<file path="src/rtl/axis_rx_frame_stats.sv">
`timescale 1ns/1ps
// axis_rx_frame_stats
//
// RX-side AXI4-Stream register slice with per-frame length measurement and
// saturating frame statistics. Sits between the LMAC master stream and the
// DMA write engine in the dclk domain. Beats pass through unmodified with
// one cycle of latency; a skid entry keeps full throughput under
// backpressure.
//
// Optional feature: define AXIS_RX_FRAME_STATS_BYTECNT_EN to build the
// cnt_bytes port and its 32-bit total-byte accumulator.
//
// Ports:
//   dclk, rst                 clock and synchronous active-high reset
//   s_axis_*                  input stream (tvalid/tready/tdata/tkeep/tlast)
//   m_axis_*                  output stream (same fields)
//   stats_clr                 synchronous clear of all statistics counters
//   frame_done                one-cycle pulse after a frame's last beat
//   frame_len                 byte length of the latest frame (saturating)
//   frame_runt, frame_giant   classification of the latest frame
//   cnt_good/runt/giant       saturating frame counters (CNT_W bits)
//   cnt_bytes                 total bytes counted (optional, 32 bits)

module axis_rx_frame_stats #(
    parameter int MIN_LEN = 64,
    parameter int MAX_LEN = 1518,
    parameter int CNT_W   = 32
) (
    input  logic             dclk,
    input  logic             rst,
    input  logic             s_axis_tvalid,
    output logic             s_axis_tready,
    input  logic [63:0]      s_axis_tdata,
    input  logic [7:0]       s_axis_tkeep,
    input  logic             s_axis_tlast,
    output logic             m_axis_tvalid,
    input  logic             m_axis_tready,
    output logic [63:0]      m_axis_tdata,
    output logic [7:0]       m_axis_tkeep,
    output logic             m_axis_tlast,
    input  logic             stats_clr,
    output logic             frame_done,
    output logic [15:0]      frame_len,
    output logic             frame_runt,
    output logic             frame_giant,
    output logic [CNT_W-1:0] cnt_good,
    output logic [CNT_W-1:0] cnt_runt,
    output logic [CNT_W-1:0] cnt_giant
`ifdef AXIS_RX_FRAME_STATS_BYTECNT_EN
    ,
    output logic [31:0]      cnt_bytes
`endif
);

    localparam logic [0:0] ST_IDLE     = 1'b0;
    localparam logic [0:0] ST_IN_FRAME = 1'b1;

    localparam logic [16:0] MIN_L = 17'(MIN_LEN);
    localparam logic [16:0] MAX_L = 17'(MAX_LEN);

    // Number of valid bytes in a beat; keep is counted bit by bit so a
    // non-contiguous mask still yields a sensible byte count.
    function automatic logic [3:0] popcount8(input logic [7:0] k);
        logic [3:0] n;
        n = 4'd0;
        for (int i = 0; i < 8; i++) begin
            n = n + {3'b000, k[i]};
        end
        return n;
    endfunction

    // ------------------------------------------------------------------
    // Data path: main register feeds the output, skid catches the one
    // beat that can arrive in the cycle the output stalls.
    // ------------------------------------------------------------------
    logic        main_valid;
    logic [63:0] main_data;
    logic [7:0]  main_keep;
    logic        main_last;
    logic        skid_full;
    logic [63:0] skid_data;
    logic [7:0]  skid_keep;
    logic        skid_last;

    logic accept;
    logic main_free;

    // tready comes straight from the skid flop, so it is a registered signal
    assign s_axis_tready = !skid_full;
    assign accept        = s_axis_tvalid && !skid_full;
    assign main_free     = !main_valid || m_axis_tready;

    assign m_axis_tvalid = main_valid;
    assign m_axis_tdata  = main_data;
    assign m_axis_tkeep  = main_keep;
    assign m_axis_tlast  = main_last;

    always_ff @(posedge dclk) begin
        if (rst) begin
            main_valid <= 1'b0;
            main_data  <= '0;
            main_keep  <= '0;
            main_last  <= 1'b0;
            skid_full  <= 1'b0;
            skid_data  <= '0;
            skid_keep  <= '0;
            skid_last  <= 1'b0;
        end else if (main_free) begin
            // skid is always older than any new input, so it drains first;
            // no input can be accepted while skid is occupied
            if (skid_full) begin
                main_valid <= 1'b1;
                main_data  <= skid_data;
                main_keep  <= skid_keep;
                main_last  <= skid_last;
                skid_full  <= 1'b0;
            end else if (accept) begin
                main_valid <= 1'b1;
                main_data  <= s_axis_tdata;
                main_keep  <= s_axis_tkeep;
                main_last  <= s_axis_tlast;
            end else begin
                main_valid <= 1'b0;
            end
        end else if (accept) begin
            skid_full <= 1'b1;
            skid_data <= s_axis_tdata;
            skid_keep <= s_axis_tkeep;
            skid_last <= s_axis_tlast;
        end
    end

    // ------------------------------------------------------------------
    // Frame measurement, taken from the input side so it does not depend
    // on output backpressure.
    // ------------------------------------------------------------------
    logic [0:0]  state;
    logic [16:0] acc;
    logic [16:0] acc_base;
    logic [17:0] acc_sum;
    logic [16:0] acc_next;
    logic [15:0] len_sat;
    logic        is_runt;
    logic        is_giant;
    logic        eof;

    // A frame's first beat always starts counting from zero
    assign acc_base = (state == ST_IDLE) ? 17'd0 : acc;
    assign acc_sum  = {1'b0, acc_base} + {14'd0, popcount8(s_axis_tkeep)};
    assign acc_next = acc_sum[17] ? 17'h1FFFF : acc_sum[16:0];
    assign len_sat  = acc_next[16] ? 16'hFFFF : acc_next[15:0];
    assign is_runt  = (acc_next < MIN_L);
    assign is_giant = (acc_next > MAX_L);
    assign eof      = accept && s_axis_tlast;

    always_ff @(posedge dclk) begin
        if (rst) begin
            state       <= ST_IDLE;
            acc         <= '0;
            frame_done  <= 1'b0;
            frame_len   <= '0;
            frame_runt  <= 1'b0;
            frame_giant <= 1'b0;
        end else begin
            frame_done <= eof;
            if (accept) begin
                if (s_axis_tlast) begin
                    state       <= ST_IDLE;
                    acc         <= '0;
                    frame_len   <= len_sat;
                    frame_runt  <= is_runt;
                    frame_giant <= is_giant;
                end else begin
                    state <= ST_IN_FRAME;
                    acc   <= acc_next;
                end
            end
        end
    end

    // Statistics counters: a clear beats a coincident end of frame, and
    // every counter sticks at all-ones instead of wrapping.
    always_ff @(posedge dclk) begin
        if (rst || stats_clr) begin
            cnt_good  <= '0;
            cnt_runt  <= '0;
            cnt_giant <= '0;
        end else if (eof) begin
            if (is_runt) begin
                if (cnt_runt != '1) cnt_runt <= cnt_runt + CNT_W'(1);
            end else if (is_giant) begin
                if (cnt_giant != '1) cnt_giant <= cnt_giant + CNT_W'(1);
            end else begin
                if (cnt_good != '1) cnt_good <= cnt_good + CNT_W'(1);
            end
        end
    end

`ifdef AXIS_RX_FRAME_STATS_BYTECNT_EN
    logic [32:0] bytes_sum;

    assign bytes_sum = {1'b0, cnt_bytes} + {17'd0, len_sat};

    // Total bytes of every frame, good or bad, saturating at all-ones
    always_ff @(posedge dclk) begin
        if (rst || stats_clr) begin
            cnt_bytes <= '0;
        end else if (eof) begin
            cnt_bytes <= bytes_sum[32] ? 32'hFFFF_FFFF : bytes_sum[31:0];
        end
    end
`endif

endmodule
</file>
<file path="config.mk">
export PLATFORM = ihp-sg13g2
export DESIGN_NAME = axis_rx_frame_stats
export DESIGN_NICKNAME = d
export VERILOG_FILES = /design/src/rtl/axis_rx_frame_stats.sv
export SDC_FILE = /design/constraint.sdc
export NUM_CORES = 1
export LEC_CHECK = 0
export ABC_AREA = 1
export BUFFER_PORTS_ARGS = -buffer_cell sg13g2_buf_2
export CELL_PAD_IN_SITES_DETAIL_PLACEMENT = 1
export CELL_PAD_IN_SITES_GLOBAL_PLACEMENT = 1
export CORE_MARGIN = 22
export CORE_UTILIZATION = 45
export DETAILED_ROUTE_END_ITERATION = 10
export GPL_ROUTABILITY_DRIVEN = 0
export PLACE_DENSITY = 0.79
export SLEW_MARGIN = 20
export SYNTH_ARGS = -nofsm -noshare
export SYNTH_HDL_FRONTEND = slang
export SYNTH_SLANG_ARGS = --single-unit
export TNS_END_PERCENT = 1
</file>
<file path="constraint.sdc">
create_clock -name dclk -period 4.5 [get_ports dclk]
set_clock_uncertainty 0.1 [all_clocks]
set_input_delay 0.45 -clock dclk [delete_from_list [all_inputs] [get_ports dclk]]
set_output_delay 0.45 -clock dclk [all_outputs]
set_load 0.01 [all_outputs]
</file>
<file path="ihp-sg13g2_excerpts/config.mk">
# From ihp-sg13g2/config.mk (excerpt)
# A value set with ?= is a default, which the design's own settings replace.
export DONT_USE_CELLS += \
sg13g2_lgcp_1 \
sg13g2_sighold \
sg13g2_slgcp_1 \
sg13g2_dfrbp_2
export IO_PLACER_V ?= Metal2
export IO_PLACER_H ?= Metal3
export CORE_MARGIN ?= 17.5
export PLACE_DENSITY ?= 0.65
export MIN_ROUTING_LAYER    ?= Metal2
export MAX_ROUTING_LAYER    ?= Metal5
</file>
<file path="ihp-sg13g2_excerpts/tech.lef">
# From ihp-sg13g2/lef/sg13g2_tech.lef (excerpt)
LAYER Metal1
  TYPE ROUTING ;
  DIRECTION HORIZONTAL ;
  PITCH 0.42 ;
  WIDTH 0.16 ;
END Metal1
LAYER Metal2
  TYPE ROUTING ;
  DIRECTION VERTICAL ;
  PITCH 0.48 ;
  WIDTH 0.20 ;
END Metal2
LAYER Metal3
  TYPE ROUTING ;
  DIRECTION HORIZONTAL ;
  PITCH 0.42 ;
  WIDTH 0.20 ;
END Metal3
LAYER Metal4
  TYPE ROUTING ;
  DIRECTION VERTICAL ;
  PITCH 0.48 ;
  WIDTH 0.20 ;
END Metal4
LAYER Metal5
  TYPE ROUTING ;
  DIRECTION HORIZONTAL ;
  PITCH 0.42 ;
  WIDTH 0.20 ;
END Metal5
# From ihp-sg13g2/lef/sg13g2_stdcell.lef (excerpt)
SITE CoreSite
  CLASS CORE ;
  SIZE 0.48 BY 3.78 ;
END CoreSite
</file>
<file path="ihp-sg13g2_excerpts/setRC.tcl">
# From ihp-sg13g2/setRC.tcl (excerpt)
# Resistance in kohm and capacitance in pF, per um of wire. Final timing uses extracted values instead.
set_layer_rc -layer Metal2 -resistance 2.53519E-03 -capacitance 1.69121E-04
set_layer_rc -layer Metal3 -resistance 1.54329E-03 -capacitance 1.82832E-04
set_layer_rc -layer Metal4 -resistance 6.31424E-04 -capacitance 1.66454E-04
set_layer_rc -layer Metal5 -resistance 6.84051E-04 -capacitance 8.57431E-05
set_wire_rc -signal -resistance 2.07259E-03 -capacitance 1.73072E-04
set_wire_rc -clock -resistance 2.48603E-03 -capacitance 1.44812E-04
</file>
<file path="ihp-sg13g2_excerpts/cells.lib">
/* Parts of the Liberty data used for synthesis and timing (excerpt, values as in the source). It
   holds, for a selection of cell families, the type with the most instances after synthesis of run
   1. Some cells of the worst setup path after synthesis of run 1 are included. Some of that path's
   arcs have their delay table, with only the index points near the path's slews and loads. Of an
   arc's conditions, only those that set its delay on the path are kept. Everything else is left
   out. */
/* ihp-sg13g2/lib/sg13g2_stdcell_typ_1p20V_25C.lib */
library (sg13g2_stdcell_typ_1p20V_25C) {
  delay_model : table_lookup;
  capacitive_load_unit (1,pf);
  leakage_power_unit : "1pW";
  time_unit : "1ns";
  voltage_unit : "1V";
  nom_temperature : 25;
  nom_voltage : 1.2;
  operating_conditions (sg13g2_stdcell_typ_1p20V_25C) {
    process : 1;
    temperature : 25;
    voltage : 1.2;
  }
  lu_table_template (TIMING_DELAY_7x7ds1) {
    variable_1 : input_net_transition;
    variable_2 : total_output_net_capacitance;
  }
  cell (sg13g2_a21oi_1) {
    area : 9.072;
    cell_leakage_power : 114.477;
    pin (Y) {
      direction : "output";
      function : "!((A1*A2)+B1)";
      max_capacitance : 0.3;
    }
    pin (A1) {
      direction : "input";
      capacitance : 0.00301392;
    }
    pin (A2) {
      direction : "input";
      capacitance : 0.00304949;
    }
    pin (B1) {
      direction : "input";
      capacitance : 0.00287829;
    }
  }
  cell (sg13g2_and2_1) {
    area : 9.072;
    pin (X) {
      direction : "output";
      function : "(A*B)";
      max_capacitance : 0.3;
      timing () {
        related_pin : "A";
        timing_sense : positive_unate;
        timing_type : combinational;
        cell_fall (TIMING_DELAY_7x7ds1) {
          index_1 ("0.0186, 0.0966");
          index_2 ("0.001, 0.0234, 0.039");
          values ( \
            "0.0563805, 0.112298, 0.147222", \
            "0.0899375, 0.147249, 0.182314" \
          );
        }
      }
    }
    pin (A) {
      direction : "input";
      capacitance : 0.00254256;
    }
    pin (B) {
      direction : "input";
      capacitance : 0.00253612;
    }
  }
  cell (sg13g2_dfrbpq_1) {
    area : 48.9888;
    cell_leakage_power : 510.516;
    pin (Q) {
      direction : "output";
      function : "IQ";
      max_capacitance : 0.3;
    }
    pin (CLK) {
      direction : "input";
      capacitance : 0.00276968;
    }
    pin (D) {
      direction : "input";
      capacitance : 0.00141962;
    }
    pin (RESET_B) {
      direction : "input";
      capacitance : 0.00508666;
    }
    ff (IQ,IQN) {
      clear : "RESET_B'";
      clocked_on : "CLK";
      next_state : "D";
    }
  }
  cell (sg13g2_inv_2) {
    area : 7.2576;
    pin (Y) {
      direction : "output";
      function : "!(A)";
      max_capacitance : 0.6;
      timing () {
        related_pin : "A";
        timing_sense : negative_unate;
        timing_type : combinational;
        cell_fall (TIMING_DELAY_7x7ds1) {
          index_1 ("0.0186, 0.0966, 0.174");
          index_2 ("0.001, 0.0468, 0.078");
          values ( \
            "0.0173028, 0.0716669, 0.106156", \
            "0.0342181, 0.117249, 0.15504", \
            "0.0429622, 0.15119, 0.195612" \
          );
        }
      }
    }
    pin (A) {
      direction : "input";
      capacitance : 0.00567488;
    }
  }
  cell (sg13g2_nand2_1) {
    area : 7.2576;
    cell_leakage_power : 81.2456;
    pin (Y) {
      direction : "output";
      function : "!(A*B)";
      max_capacitance : 0.3;
    }
    pin (A) {
      direction : "input";
      capacitance : 0.00288593;
    }
    pin (B) {
      direction : "input";
      capacitance : 0.00297812;
    }
  }
  cell (sg13g2_nand3_1) {
    area : 9.072;
    pin (Y) {
      direction : "output";
      function : "!(A*B*C)";
      max_capacitance : 0.3;
      timing () {
        related_pin : "A";
        timing_sense : negative_unate;
        timing_type : combinational;
        cell_fall (TIMING_DELAY_7x7ds1) {
          index_1 ("0.0186, 0.0966, 0.174");
          index_2 ("0.001, 0.0234");
          values ( \
            "0.0439296, 0.180243", \
            "0.0694206, 0.217081", \
            "0.0856332, 0.252329" \
          );
        }
      }
    }
    pin (A) {
      direction : "input";
      capacitance : 0.00287977;
    }
    pin (B) {
      direction : "input";
      capacitance : 0.00300949;
    }
    pin (C) {
      direction : "input";
      capacitance : 0.00297917;
    }
  }
  cell (sg13g2_nor2b_2) {
    area : 12.7008;
    pin (Y) {
      direction : "output";
      function : "!(A+!B_N)";
      max_capacitance : 0.6;
      timing () {
        related_pin : "A";
        timing_sense : negative_unate;
        timing_type : combinational;
        cell_rise (TIMING_DELAY_7x7ds1) {
          index_1 ("0.0186, 0.0966");
          index_2 ("0.001, 0.0468, 0.078");
          values ( \
            "0.0307219, 0.166918, 0.257092", \
            "0.0513053, 0.202243, 0.292557" \
          );
        }
      }
    }
    pin (A) {
      direction : "input";
      capacitance : 0.00567165;
    }
    pin (B_N) {
      direction : "input";
      capacitance : 0.00268047;
    }
  }
  cell (sg13g2_o21ai_1) {
    area : 9.072;
    cell_leakage_power : 126.64;
    pin (Y) {
      direction : "output";
      function : "!((A1+A2)*B1)";
      max_capacitance : 0.3;
      timing () {
        related_pin : "A1";
        timing_sense : negative_unate;
        timing_type : combinational;
        cell_rise (TIMING_DELAY_7x7ds1) {
          index_1 ("0.0186, 0.0966");
          index_2 ("0.001, 0.0234");
          values ( \
            "0.0668415, 0.223627", \
            "0.0953483, 0.256032" \
          );
        }
      }
    }
    pin (A1) {
      direction : "input";
      capacitance : 0.00337155;
    }
    pin (A2) {
      direction : "input";
      capacitance : 0.0033406;
    }
    pin (B1) {
      direction : "input";
      capacitance : 0.00320963;
    }
  }
  cell (sg13g2_xor2_1) {
    area : 14.5152;
    pin (X) {
      direction : "output";
      function : "(A^B)";
      max_capacitance : 0.3;
      timing () {
        related_pin : "B";
        timing_sense : positive_unate;
        timing_type : combinational;
        when : "!A";
        cell_fall (TIMING_DELAY_7x7ds1) {
          index_1 ("0.0186, 0.0966, 0.174");
          index_2 ("0.001, 0.0234");
          values ( \
            "0.0809645, 0.141876", \
            "0.112178, 0.174534", \
            "0.133433, 0.197358" \
          );
        }
      }
    }
    pin (A) {
      direction : "input";
      capacitance : 0.00574527;
    }
    pin (B) {
      direction : "input";
      capacitance : 0.00513561;
    }
  }
}
</file>
; Yosys cells after proc, flatten, opt, wreduce, memory -nomap -nowiden
; Cells that the tools add are included.
[op_classes]
addsub = 11
mul = 0
div_mod_pow = 0
order_cmp = 2
eq_ne = 3
shift = 0
mux = 13
bitwise = 3
reduce_logical = 14
[ops]
columns = operator, n
row1 = $mux W64, 2
row2 = $add A32 B1 Y32 const B, 3
row3 = $ne A32 B32 Y1 const B, 3
row4 = $mux W17, 3
row5 = $add A17 B4 Y18, 1
row6 = $gt A17 B11 Y1 const B, 1
row7 = $lt A17 B7 Y1 const B, 1
row8 = $add A4 B1 Y4, 4
row9 = $mux W16, 1
row10 = $mux W8, 2
row11 = $reduce_and A4 Y1, 2
row12 = $reduce_and A2 Y1, 3
row13 = $mux W1, 5
row14 = $add A3 B1 Y4, 1
row15 = $add A2 B1 Y3, 1
row16 = $not A1 Y1, 3
row17 = $reduce_and A3 Y1, 1
row18 = $add A1 B1 Y2, 1
row19 = $logic_and A1 B1 Y1, 2
row20 = $logic_not A1 Y1, 2
row21 = $logic_or A1 B1 Y1, 2
row22 = $reduce_bool A2 Y1, 1
row23 = $reduce_or A2 Y1, 1
[totals]
regBits = 281
latch_bits = 0
mem_bits_rw = 0
romBits = 0
output_inout_bits = 190
memories = 0

; Depth between registers and ports, before layout
; Gate-level depths: netlist of run 1.
[logic_depth]
word_depth = 12
mapped_depth = 47

; Worst setup path before layout of run 1
; Ideal clock, no wire load.
[synth_timing]
path_type = input port to flip-flop
startpoint = input s_axis_tkeep[1]
endpoint = register cnt_runt[4]
setup_ns = 0.128
arrival_time_ns = 3.119
t_required_ns = 4.272
path_slack_ns = 1.154
path_stages = 33
n_path_buf = 4
path_cell_list = inv_2 -> nand2_2 -> nand3_1 -> nand2_1 -> nand2_2 -> nand2_1 -> nand2_2 -> and2_1 -> xor2_1 -> xor2_1 -> o21ai_1 -> nand2_2 -> nand2_2 -> nand2_2 -> nand2_2 -> nand3_1 -> nor2_2 -> nand3_1 -> nor2_2 -> nand3_1 -> nor3_2 -> nand3_1 -> nand2_2 -> buf_8 -> nand2_2 -> nor3_2 -> buf_8 -> nand2_2 -> nor2b_2 -> buf_8 -> buf_16 -> nand2_2 -> a21oi_2
[synth_via]
elab_chain_cells = 11
[synth_lines]
columns = item, line_no
row1 = start: declaration, 34  ; input logic [7:0] s_axis_tkeep,
row2 = $add A1 B1 Y2, 67  ; n = n + {3'b000, k[i]};
row3 = $add A2 B1 Y3, 67
row4 = $add A3 B1 Y4, 67
row5 = $add A4 B1 Y4 (4 in a row), 67
row6 = $add A17 B4 Y18, 149  ; assign acc_sum = {1'b0, acc_base} + {14'd0, popcount8(s_axis_tkeep)};
row7 = $mux W17, 150  ; assign acc_next = acc_sum[17] ? 17'h1FFFF : acc_sum[16:0];
row8 = $lt A17 B7 Y1, 152  ; assign is_runt = (acc_next < MIN_L);
row9 = $reduce_and A3 Y1 (no source line), -
row10 = end signal: assignment, 190  ; if (cnt_runt != '1) cnt_runt <= cnt_runt + CNT_W'(1);
row11 = end: declaration, 47  ; output logic [CNT_W-1:0] cnt_runt,
; No other way between the ends.
; A chain may end at the register's enable or synchronous reset.

; Worst setup path after layout of run 1
[layout_timing]
startpoint = register cnt_good[0]
endpoint = register cnt_good[27]
[layout_via]
elab_chain_cells = 2
elab_cells_between_ends = 3
classes_between = add/sub: 1 / eq/ne: 1 / reduce/logical: 1
[layout_lines]
columns = item, line_no
row1 = start: declaration, 46  ; output logic [CNT_W-1:0] cnt_good,
row2 = start signal: assignment, 194  ; if (cnt_good != '1) cnt_good <= cnt_good + CNT_W'(1);
row3 = "parallel branches: the longest is 2 deep, another holds $add A32 B1 Y32", -
; Several ways; the timed one is not identified.

; The excerpt's cells in the synthesized netlist of run 1
[synth_cells_by_type]
columns = cell, n, area_um2
row1 = dfrbpq_1, 281, 13765.9
row2 = nand2_1, 278, 2017.6
row3 = o21ai_1, 241, 2186.4
row4 = a21oi_1, 237, 2150.1
row5 = nand3_1, 56, 508.0
row6 = nor2b_2, 42, 533.4
row7 = inv_2, 18, 130.6
row8 = xor2_1, 7, 101.6
row9 = and2_1, 3, 27.2
row10 = types not in the excerpt (22), 688, 6248.6
row11 = total, 1851, 27669.4

; Slew, load and delay along the worst setup path after synthesis of run 1
; Ideal clock, no wire load.
[synth_path_start]
path_type = input port to flip-flop
port_arrival_ns = 0.4500
[synth_path_arcs]
columns = cell, arc, edges, in_slew_ns, fanout, load_cap_pF, arc_delay_ns
row1 = inv_2, A -> Y, rise -> fall, 0.0000, 2, 0.0083, 0.0209
row2 = nand2_2, B -> Y, fall -> rise, 0.0157, 2, 0.0058, 0.0306
row3 = nand3_1, A -> Y, rise -> fall, 0.0246, 4, 0.0115, 0.1103
row4 = nand2_1, B -> Y, fall -> rise, 0.1176, 1, 0.0057, 0.0741
row5 = nand2_2, A -> Y, rise -> fall, 0.0550, 2, 0.0057, 0.0488
row6 = nand2_1, A -> Y, fall -> rise, 0.0362, 1, 0.0057, 0.0419
row7 = nand2_2, A -> Y, rise -> fall, 0.0474, 3, 0.0082, 0.0526
row8 = and2_1, A -> X, fall -> fall, 0.0418, 2, 0.0079, 0.0837
row9 = xor2_1, B -> X, fall -> fall, 0.0361, 2, 0.0079, 0.1068
row10 = xor2_1, A -> X, fall -> fall, 0.0739, 2, 0.0089, 0.1300
row11 = o21ai_1, A1 -> Y, fall -> rise, 0.0820, 2, 0.0108, 0.1599
row12 = nand2_2, A -> Y, rise -> fall, 0.1442, 1, 0.0055, 0.0693
row13 = [... 9 more ...], -, -, -, -, -, -
row14 = nand3_1, A -> Y, rise -> fall, 0.0880, 1, 0.0055, 0.0959
row15 = nand2_2, B -> Y, fall -> rise, 0.0800, 1, 0.0087, 0.0572
row16 = buf_8, A -> X, rise -> rise, 0.0425, 10, 0.0326, 0.0798
row17 = nand2_2, A -> Y, rise -> fall, 0.0306, 3, 0.0144, 0.0615
row18 = nor3_2, B -> Y, fall -> rise, 0.0640, 1, 0.0087, 0.1139
row19 = buf_8, A -> X, rise -> rise, 0.1040, 9, 0.0313, 0.1081
row20 = nand2_2, A -> Y, rise -> fall, 0.0327, 2, 0.0086, 0.0488
row21 = nor2b_2, A -> Y, fall -> rise, 0.0402, 2, 0.0174, 0.0867
row22 = buf_8, A -> X, rise -> rise, 0.0916, 10, 0.0442, 0.1084
row23 = buf_16, A -> X, rise -> rise, 0.0382, 10, 0.0571, 0.0766
row24 = nand2_2, A -> Y, rise -> fall, 0.0289, 1, 0.0059, 0.0415
row25 = a21oi_2, A1 -> Y, fall -> rise, 0.0369, 1, 0.0014, 0.0497
[synth_capture]
arrival_time_ns = 3.1188
t_required_ns = 4.2724
path_slack_ns = 1.1536

==> results of run 1 <==
-- registers in the layout, summed over array words and instances (netlist names) --
name,flops
m_axis_tdata,64
skid_data,64
cnt_giant,32
cnt_good,32
cnt_runt,32
acc,17
frame_len,16
m_axis_tkeep,8
skid_keep,8
frame_done,1
frame_giant,1
frame_runt,1
m_axis_tlast,1
m_axis_tvalid,1
skid_full,1
skid_last,1
state,1
-- placed cells by master (no fill, tap or decap), types with 41 or more instances in the layout --
cell type,instances
sg13g2_buf_16,41
sg13g2_nand3_1,56
sg13g2_buf_2,270
sg13g2_nand2_2,68
sg13g2_nand2_1,278
sg13g2_buf_1,158
sg13g2_o21ai_1,241
sg13g2_nor2b_2,42
sg13g2_xnor2_1,43
sg13g2_nor2_1,95
sg13g2_tiehi,281
sg13g2_a21oi_1,237
sg13g2_inv_1,234
sg13g2_dfrbpq_1,281
-- metal layers --
layer   vias to the layer above  track usage  routed length, µm
Metal4                        0     0.000809               1020
Metal3                      135        0.142              25800
Metal5                        -            0                  0
Metal2                     5929        0.250              36100
Metal1                     7130            -                  -
-- through the flow --
stage,cells,total power [mW]
after detailed placement,2439,3.92
final,2490,6.13
after floorplan,2131,3.77
after CTS,2490,6.17
after global placement,2439,3.91
after global routing,2490,6.30
-- critical path, delay by kind of cell, from the launching register on --
family / cells / cell delay [ps]
buf+inv: 4 / 420
flops: 1 / 220
compound gates: 1 / 120
simple gates: 31 / 3050
-- worst paths after layout --
check	cells past startpoint	to	slack [ps]	from
max	36	cnt_good[27]$_SDFFE_PP0P_	460	cnt_good[0]$_SDFFE_PP0P_
min	2	m_axis_tdata[55]$_SDFFE_PP0P_	180	m_axis_tdata[55]$_SDFFE_PP0P_
max reg2reg	36	cnt_good[27]$_SDFFE_PP0P_	460	cnt_good[0]$_SDFFE_PP0P_
min reg2reg	2	m_axis_tdata[55]$_SDFFE_PP0P_	180	m_axis_tdata[55]$_SDFFE_PP0P_
-- logic make-up after synthesis --
group	Yosys count
compound gates	495
xor+xnor	50
buf+inv	373
flops	281
other cells	1
simple gates	651
-- final cells by class --
class	count	area share
flip-flops and latches	281	0.406
inverters	252	0.0416
multi-input cells	1196	0.325
repair buffers	429	0.106
clock inverters	1	0.000160
tie cells	281	0.0601
clock buffers	50	0.0611
-- power breakdown --
group | switching, mW | internal, mW
registers | 0.0297 | 3.49
logic | 0.250 | 0.125
clock network | 0.766 | 1.47
==> metrics.json, run 1 <==
{
  "run_status": {"value": "finished clean"},
  "cts_buffers": {"value": 45},
  "tapCellCount": {"value": 0},
  "preCtsSetupSlack": {"value": 311, "unit": "ps"},
  "timing.hold.ws": {"value": 185, "unit": "ps"},
  "setup_total_negative_slack": {"value": 0, "unit": "ps"},
  "critPathMaxFanout": {"value": 8},
  "netlist_top_cells_count": {"value": "sg13g2_dfrbpq_1 (281), sg13g2_nand2_1 (278), sg13g2_o21ai_1 (241)"},
  "criticalPathCategory": {"value": "reg2reg"},
  "die-height": {"value": 292, "unit": "µm"},
  "globalRouteTotalUtil": {"value": 0.0952},
  "worstSetupStartpointType": {"value": "register"},
  "timing.critical_path.to_type": {"value": "register"},
  "num_vias": {"value": 13200},
  "yosys-mux-area-fraction": {"value": 0},
  "fanout_violations": {"value": 0},
  "worst_case_vdd_ir_drop": {"value": 6700, "unit": "µV"},
  "layout.cell_area.non_filler": {"value": 0.0339, "unit": "mm²"},
  "p_per_area": {"value": 181, "unit": "mW/mm²"},
  "grt_antenna_before_repair": {"value": 0},
  "worst_ep_arrival_time": {"value": 4130, "unit": "ps"},
  "synth_ff_type": {"value": "sg13g2_dfrbpq_1"},
  "final_core_occ": {"value": 0.557},
  "design.core.area": {"value": 0.0609, "unit": "mm²"},
  "syn-cell-area": {"value": 0.0277, "unit": "mm²"},
  "io_port_bufs": {"value": 267},
  "holdBufCountCts": {"value": 0},
  "detail_route.first_pass.iterations": {"value": 5},
  "die_outline_area": {"value": 0.0852, "unit": "mm²"},
  "detail_route.wirelength": {"value": 62900, "unit": "µm"},
  "post-dp-hpwl": {"value": 50500, "unit": "µm"},
  "total_of_fill_cells_in_the_finished_design": {"value": 4318},
  "class_of_the_worst_hold_path": {"value": "reg2reg"},
  "seqCellArea": {"value": 0.0138, "unit": "mm²"},
  "timing.final.crit_share": {"value": 0.898},
  "postSynthCellCount": {"value": 1851},
  "wire_length_of_the_first_global_routing_pass": {"value": 97000, "unit": "µm"},
  "cts_htree_levels": {"value": 3},
  "vias_in_the_first_global_route": {"value": 14000},
  "cts_tree": {"value": "built"},
  "cells_resized_by_post_cts_repair": {"value": 0},
  "vias_per_instance": {"value": 5.30},
  "drv.max_cap_violation_count": {"value": 0},
  "diodes": {"value": 0},
  "max_freq": {"value": 248, "unit": "MHz"},
  "post-cts-setup-buffers": {"value": 0},
  "layout-drive-gt1-share": {"value": 0.205},
  "timing.final.crit_period": {"value": 4040, "unit": "ps"},
  "ys_seq_area_frac": {"value": 0.498},
  "clock_sinks": {"value": 281},
  "synth-simple-area-share": {"value": 0.207},
  "clkLatencyLatePin": {"value": 310, "unit": "ps"},
  "multiInputGateArea": {"value": 0.0110, "unit": "mm²"},
  "yosys-top-cells-area": {"value": "sg13g2_dfrbpq_1 (50%), sg13g2_o21ai_1 (7.9%), sg13g2_a21oi_1 (7.8%)"},
  "worst_pin_slew": {"value": 603, "unit": "ps"},
  "timing.critical_path.slowest_stage_cell": {"value": "sg13g2_dfrbpq_1"},
  "synth_compound_area_frac": {"value": 0.165},
  "syn_avg_cell_area": {"value": 14.9, "unit": "µm²"},
  "gr-total-overflow": {"value": 0},
  "yosysTopAreaCellShare": {"value": 0.498},
  "setup_viol": {"value": 0},
  "post_drt_wl_per_cell": {"value": 25.3, "unit": "µm"},
  "cts-root-buf": {"value": "sg13g2_buf_8"},
  "number_of_standard_cell_rows_in_the_floorplan": {"value": 65},
  "io_pins": {"value": 268},
  "slew_viol_final": {"value": 0},
  "initial_core_util": {"value": 0.455},
  "power.leakage": {"value": 1590, "unit": "nW"},
  "clkSlewWorstSetupHoldPaths": {"value": 30, "unit": "ps"},
  "detail_route.iter0.violations": {"value": 632},
  "final_critical_path_setup_slack": {"value": 460, "unit": "ps"},
  "synth_most_common_cell": {"value": "sg13g2_dfrbpq_1"},
  "area_growth": {"value": 22.6, "unit": "%"},
  "synth_seq_cells": {"value": 281},
  "dpl_cell_area": {"value": 0.0318, "unit": "mm²"},
  "path_common_cell": {"value": "sg13g2_nor2_2"},
  "yosysWarnings": {"value": 1},
  "drt_drc_violations_left": {"value": 0},
  "final_hold_viol_count": {"value": 0},
  "synthDominantAreaCellType": {"value": "sg13g2_dfrbpq_1"},
  "floorplan.die.width": {"value": 292, "unit": "µm"},
  "slew-limit-headroom": {"value": 0.759},
  "grt_start_max_net_pins": {"value": 9},
  "rsz0062_at_grt": {"value": "no"},
  "worst_path_largest_cell_delay": {"value": 220, "unit": "ps"},
  "finalNetCount": {"value": 2564},
  "yosys.area_share.xor_xnor": {"value": 0.0262},
  "critical_path_required": {"value": 4590, "unit": "ps"},
  "synth.distinct_cells": {"value": 31},
  "synth_comb_area_leader": {"value": "simple AND/OR/NAND/NOR gates"},
  "cts-root-to-sink-buffers": {"value": 3},
  "postRouteAntennaNets": {"value": 0}
}
No activity file was read; power rests on OpenSTA's default activity.
==> inputs of run 2 (changes only) <==
--- a/config.mk
+++ b/config.mk
@@ -9,6 +9,7 @@
 export BUFFER_PORTS_ARGS = -buffer_cell sg13g2_buf_2
 export CELL_PAD_IN_SITES_DETAIL_PLACEMENT = 1
 export CELL_PAD_IN_SITES_GLOBAL_PLACEMENT = 1
+export CORE_ASPECT_RATIO = 0.8
 export CORE_MARGIN = 22
 export CORE_UTILIZATION = 45
 export DETAILED_ROUTE_END_ITERATION = 10
==> metrics.json, run 2 (synthesis results as in run 1) <==
{
  "run_status": {"value": "finished clean"},
  "timing.critical_path.slowest_stage_cell": {"value": "sg13g2_dfrbpq_1"},
  "route.metal4.wl": {"value": 1060, "unit": "µm"},
  "power_frac_clock": {"value": 0.364},
  "metal3WireLength": {"value": 25900, "unit": "µm"},
  "timing.final.crit_period": {"value": 4040, "unit": "ps"},
  "grt_start_max_net_pins": {"value": 9},
  "comb_power_share": {"value": 0.061},
  "internal_power": {"value": 5.09, "unit": "mW"},
  "drv.max_cap_violation_count": {"value": 0},
  "design.core.area": {"value": 0.0607, "unit": "mm²"},
  "postRouteAntennaNets": {"value": 0},
  "class_of_the_worst_hold_path": {"value": "reg2reg"},
  "initial_core_util": {"value": 0.456},
  "slew_viol_final": {"value": 0},
  "die_outline_area": {"value": 0.0854, "unit": "mm²"},
  "wire_length_of_the_first_global_routing_pass": {"value": 96600, "unit": "µm"},
  "cts-root-to-sink-buffers": {"value": 3},
  "timing.critical_path.to_type": {"value": "register"},
  "share_seq_of_total_power": {"value": 0.574},
  "dpl_cell_area": {"value": 0.0319, "unit": "mm²"},
  "finalNetCount": {"value": 2566},
  "detail_route.iter0.violations": {"value": 565},
  "vias_per_instance": {"value": 5.34},
  "path_common_cell": {"value": "sg13g2_nor2_2"},
  "globalRouteTotalUtil": {"value": 0.0952},
  "diodes": {"value": 0},
  "detail_route.wirelength": {"value": 63200, "unit": "µm"},
  "power_switching": {"value": 1.04, "unit": "mW"},
  "timing.hold.ws": {"value": 183, "unit": "ps"},
  "slew-limit-headroom": {"value": 0.812},
  "clock_sinks": {"value": 281},
  "timing.final.crit_share": {"value": 0.898},
  "worst_pin_slew": {"value": 471, "unit": "ps"},
  "worst_case_vdd_ir_drop": {"value": 7110, "unit": "µV"},
  "power.leakage": {"value": 1590, "unit": "nW"},
  "layout-drive-gt1-share": {"value": 0.205},
  "rsz0062_at_grt": {"value": "no"},
  "grt_antenna_before_repair": {"value": 0},
  "detail_route.first_pass.iterations": {"value": 4},
  "worst_ep_arrival_time": {"value": 4140, "unit": "ps"},
  "critical_path_required": {"value": 4590, "unit": "ps"},
  "cts-root-buf": {"value": "sg13g2_buf_8"},
  "setup_viol": {"value": 0},
  "critical_path.startpoint": {"value": "cnt_good[0]$_SDFFE_PP0P_"},
  "gr-total-overflow": {"value": 0},
  "critPathMaxFanout": {"value": 8},
  "number_of_standard_cell_rows_in_the_floorplan": {"value": 58},
  "total_of_fill_cells_in_the_finished_design": {"value": 4296},
  "timing.hold.worst.start": {"value": "m_axis_tdata[5]$_SDFFE_PP0P_"},
  "routed.top_layer": {"value": "Metal4"},
  "final_cell_mix": {"value": "sg13g2_dfrbpq_1 (281), sg13g2_tiehi (281), sg13g2_nand2_1 (277), sg13g2_buf_2 (269), sg13g2_o21ai_1 (241)"},
  "cts_tree": {"value": "built"},
  "clkLatencyLatePin": {"value": 320, "unit": "ps"},
  "io_port_bufs": {"value": 267},
  "worst_path_largest_cell_delay": {"value": 240, "unit": "ps"},
  "area_growth": {"value": 22.8, "unit": "%"},
  "r2r_start": {"value": "cnt_good[0]$_SDFFE_PP0P_"},
  "criticalPathCategory": {"value": "reg2reg"},
  "worstSetupStartpointType": {"value": "register"},
  "die-height": {"value": 266, "unit": "µm"},
  "num_vias": {"value": 13300},
  "max_freq": {"value": 247, "unit": "MHz"},
  "setup_total_negative_slack": {"value": 0, "unit": "ps"},
  "layout.cell_area.non_filler": {"value": 0.0340, "unit": "mm²"},
  "drt_drc_violations_left": {"value": 0},
  "cts_buffers": {"value": 45},
  "fanout_violations": {"value": 0},
  "r2r_setup_slack": {"value": 460, "unit": "ps"},
  "holdBufCountCts": {"value": 0},
  "swShare": {"value": 0.170},
  "post_drt_wl_per_cell": {"value": 25.4, "unit": "µm"},
  "vias_in_the_first_global_route": {"value": 14000},
  "p_per_area": {"value": 181, "unit": "mW/mm²"},
  "post-dp-hpwl": {"value": 50900, "unit": "µm"},
  "clkSlewWorstSetupHoldPaths": {"value": 30, "unit": "ps"},
  "io_pins": {"value": 268},
  "cts_htree_levels": {"value": 3},
  "final_hold_viol_count": {"value": 0},
  "floorplan.die.width": {"value": 321, "unit": "µm"},
  "tapCellCount": {"value": 0},
  "wl_metal2": {"value": 36200, "unit": "µm"}
}
[run 2: cell types whose count changed in the layout (fill, tap and decap cells not counted), sizes merged]
cell  before  now
buf      479  481
[run 2: power groups by stage]
stage / registers, mW / logic, mW / clock network (mW)
6_report: 3.52 / 0.376 / 2.24
5_1_grt: 3.53 / 0.426 / 2.36
4_1_cts: 3.52 / 0.376 / 2.27
3_5_place_dp: 3.55 / 0.373 / 0
3_3_place_gp: 3.55 / 0.362 / 0
2_1_floorplan: 3.55 / 0.217 / 0
[run 2: worst paths after layout]
check                                      end  cells after the start
setup / recovery     cnt_good[20]$_SDFFE_PP0P_                     37
hold / removal    m_axis_tdata[5]$_SDFFE_PP0P_                      2
setup reg to reg     cnt_good[20]$_SDFFE_PP0P_                     37
hold reg to reg   m_axis_tdata[5]$_SDFFE_PP0P_                      2
[run 2: cell type report]
class	instances	area (µm²)	area share
Sequential cell	281	13800	0.405
Timing Repair Buffer	431	3650	0.107
Clock inverter	1	5.44	0.000160
Tie cell	281	2040	0.0600
Multi-Input combinational cell	1196	11000	0.325
Clock buffer	50	2070	0.0610
Inverter	252	1410	0.0415
[run 2: repair_timing]
item,CTS,global route
resized for setup,0,2
setup buffers,0,1
setup endpoints to repair,0,28
[run 2: metrics by stage]
stage | setup WS (ps) | instances | util | total power [mW]
after global routing | 9.15 | 2492 | 0.559 | 6.31
final | 459 | 2492 | 0.559 | 6.13
after CTS | 349 | 2491 | 0.559 | 6.17
after detailed placement | 218 | 2440 | 0.525 | 3.92
after floorplan | 1150 | 2131 | - | 3.77
after global placement | 401 | 2440 | 0.525 | 3.91
[run 2: critical path: cells and delay by family, from the launching register on]
family / cells / cell delay, ps
buffers and inverters: 5 / 510
AO/OA/AOI/OAI: 1 / 130
AND/OR/NAND/NOR: 31 / 2960
flip-flops: 1 / 240
[run 2: per-layer routing]
metal / GRT usage / up-vias
Metal3: 0.141 / 161
Metal5: 0 / -
Metal2: 0.251 / 6014
Metal1: - / 7132
Metal4: 0.000810 / 0
==> inputs of run 3 (changes only) <==
--- a/config.mk
+++ b/config.mk
@@ -11,10 +11,10 @@
 export CELL_PAD_IN_SITES_GLOBAL_PLACEMENT = 1
 export CORE_ASPECT_RATIO = 0.8
 export CORE_MARGIN = 22
-export CORE_UTILIZATION = 45
+export CORE_UTILIZATION = 35
 export DETAILED_ROUTE_END_ITERATION = 10
 export GPL_ROUTABILITY_DRIVEN = 0
-export PLACE_DENSITY = 0.79
+export PLACE_DENSITY = 0.62
 export SLEW_MARGIN = 20
 export SYNTH_ARGS = -nofsm -noshare
 export SYNTH_HDL_FRONTEND = slang
==> metrics.json, run 3 (synthesis results as in run 1) <==
{
  "drv.max_cap_violation_count": {"value": 0},
  "fanout_violations": {"value": 0},
  "class_of_the_worst_hold_path": {"value": "reg2reg"},
  "worst_path_largest_cell_delay": {"value": 220, "unit": "ps"},
  "cts-root-to-sink-buffers": {"value": 3},
  "critPathMaxFanout": {"value": 8},
  "setup_viol": {"value": 0},
  "finalPower": {"value": 6.32, "unit": "mW"},
  "critical_path_required": {"value": 4560, "unit": "ps"},
  "number_of_standard_cell_rows_in_the_floorplan": {"value": 66},
  "timing.final.crit_share": {"value": 0.875},
  "rsz0062_at_grt": {"value": "no"},
  "detail_route.wirelength": {"value": 63800, "unit": "µm"},
  "worstSetupStartpointType": {"value": "input port"},
  "timing.critical_path.slowest_stage_cell": {"value": "sg13g2_buf_1"},
  "post-cts-setup-buffers": {"value": 0},
  "postRouteAntennaNets": {"value": 0},
  "share_seq_of_total_power": {"value": 0.557},
  "criticalPathCategory": {"value": "in2reg"},
  "num_vias": {"value": 13000},
  "dpl_cell_area": {"value": 0.0319, "unit": "mm²"},
  "timing.final.crit_period": {"value": 3940, "unit": "ps"},
  "comb_power_share": {"value": 0.060},
  "initial_core_util": {"value": 0.353},
  "run_status": {"value": "finished clean"},
  "die-height": {"value": 295, "unit": "µm"},
  "holdBufCountCts": {"value": 0},
  "swShare": {"value": 0.171},
  "floorplan.die.width": {"value": 358, "unit": "µm"},
  "finalNetCount": {"value": 2569},
  "max_freq": {"value": 254, "unit": "MHz"},
  "diodes": {"value": 0},
  "drt_drc_violations_left": {"value": 0},
  "tapCellCount": {"value": 0},
  "timing.critical_path.to_type": {"value": "register"},
  "cells_resized_by_post_cts_repair": {"value": 0},
  "layout-drive-gt1-share": {"value": 0.206},
  "clkLatencyLatePin": {"value": 270, "unit": "ps"},
  "detail_route.first_pass.iterations": {"value": 4},
  "gr-total-overflow": {"value": 0},
  "p_per_area": {"value": 185, "unit": "mW/mm²"},
  "design.core.area": {"value": 0.0783, "unit": "mm²"},
  "total_of_fill_cells_in_the_finished_design": {"value": 5622},
  "wire_length_of_the_first_global_routing_pass": {"value": 97000, "unit": "µm"},
  "globalRouteTotalUtil": {"value": 0.0771},
  "power.leakage": {"value": 2700, "unit": "nW"},
  "cts_buffers": {"value": 45},
  "internal_power": {"value": 5.24, "unit": "mW"},
  "worst_pin_slew": {"value": 501, "unit": "ps"},
  "layout.cell_area.non_filler": {"value": 0.0342, "unit": "mm²"},
  "final_critical_path_setup_slack": {"value": 561, "unit": "ps"},
  "die_outline_area": {"value": 0.106, "unit": "mm²"},
  "power_switching": {"value": 1.08, "unit": "mW"},
  "final_hold_viol_count": {"value": 0},
  "post_drt_wl_per_cell": {"value": 25.6, "unit": "µm"},
  "cts_tree": {"value": "built"},
  "vias_in_the_first_global_route": {"value": 14000},
  "grt_antenna_before_repair": {"value": 0},
  "final_cell_mix": {"value": "sg13g2_dfrbpq_1 (281), sg13g2_tiehi (281), sg13g2_nand2_1 (278), sg13g2_buf_2 (272), sg13g2_o21ai_1 (241)"},
  "worst_ep_arrival_time": {"value": 4000, "unit": "ps"},
  "detail_route.iter0.violations": {"value": 462},
  "slew-limit-headroom": {"value": 0.800},
  "cts_htree_levels": {"value": 3},
  "io_pins": {"value": 268},
  "setup_total_negative_slack": {"value": 0, "unit": "ps"},
  "power_frac_clock": {"value": 0.383},
  "post-dp-hpwl": {"value": 52000, "unit": "µm"},
  "cts-root-buf": {"value": "sg13g2_buf_16"},
  "slew_viol_final": {"value": 0},
  "vias_per_instance": {"value": 5.20},
  "area_growth": {"value": 23.5, "unit": "%"},
  "grt_start_max_net_pins": {"value": 9},
  "io_port_bufs": {"value": 267},
  "path_common_cell": {"value": "sg13g2_nand2_2"},
  "worst_case_vdd_ir_drop": {"value": 6650, "unit": "µV"},
  "clock_sinks": {"value": 281},
  "preCtsSetupSlack": {"value": 51.3, "unit": "ps"},
  "clkSlewWorstSetupHoldPaths": {"value": 20, "unit": "ps"}
}
run 3: cell types whose count changed in the layout (fill, tap and decap cells not counted):
| cell | previous run | this run |
|---|---|---|
| sg13g2_buf_16 | 41 | 50 |
| sg13g2_nand2_2 | 69 | 68 |
| sg13g2_buf_1 | 160 | 161 |
| sg13g2_buf_8 | 11 | 1 |
| sg13g2_buf_2 | 269 | 272 |
| sg13g2_nand2_1 | 277 | 278 |
run 3: worst paths after layout:
check | from | end | slack, ps | depth (start not counted)
worst max-delay path | s_axis_tkeep[1] | cnt_good[3]$_SDFFE_PP0P_ | 560 | 33
worst min-delay path | m_axis_tdata[28]$_SDFFE_PP0P_ | m_axis_tdata[28]$_SDFFE_PP0P_ | 180 | 2
worst max register to register | cnt_runt[0]$_SDFFE_PP0P_ | cnt_runt[16]$_SDFFE_PP0P_ | 610 | 46
worst min register to register | m_axis_tdata[28]$_SDFFE_PP0P_ | m_axis_tdata[28]$_SDFFE_PP0P_ | 180 | 2
run 3: critical path: cells and delay by family:
kind / cells / cell delay [ps]
AOI/OAI and AO/OA: 1 / 190
and+or+nand+nor: 25 / 2390
xor gates and xnor gates: 2 / 290
buffers and inverters: 5 / 660
run 3: per-stage QoR:
step | util | std cells | hold WS [ps]
finish | 0.436 | 2495 | 182
global route | 0.436 | 2495 | 197
floorplan | - | 2131 | 167
CTS | 0.436 | 2492 | 187
detailed placement | 0.407 | 2441 | 179
global placement | 0.407 | 2441 | 176
run 3: final cells by class:
type                            count  area (µm²)  share of cell area
Tie cell                          281        2040              0.0597
Timing Repair Buffer              434        3660               0.107
Multi-Input combinational cell   1196       11000               0.323
Clock buffer                       50        2270              0.0664
Inverter                          252        1410              0.0413
Sequential cell                   281       13800               0.403
Clock inverter                      1        5.44            0.000159
run 3: routing by layer:
layer,vias to the layer above,wire (µm),track usage
Metal1,7141,-,-
Metal2,5760,35000,0.187
Metal3,72,28400,0.127
Metal4,0,387,0
Metal5,-,0,0
run 3: power by group through the flow:
stage	sequential (mW)	clock [mW]	combinational, mW
global route	3.53	2.56	0.432
finish	3.52	2.43	0.377
floorplan	3.55	0	0.217
CTS	3.52	2.47	0.382
detailed placement	3.55	0	0.379
global placement	3.55	0	0.374
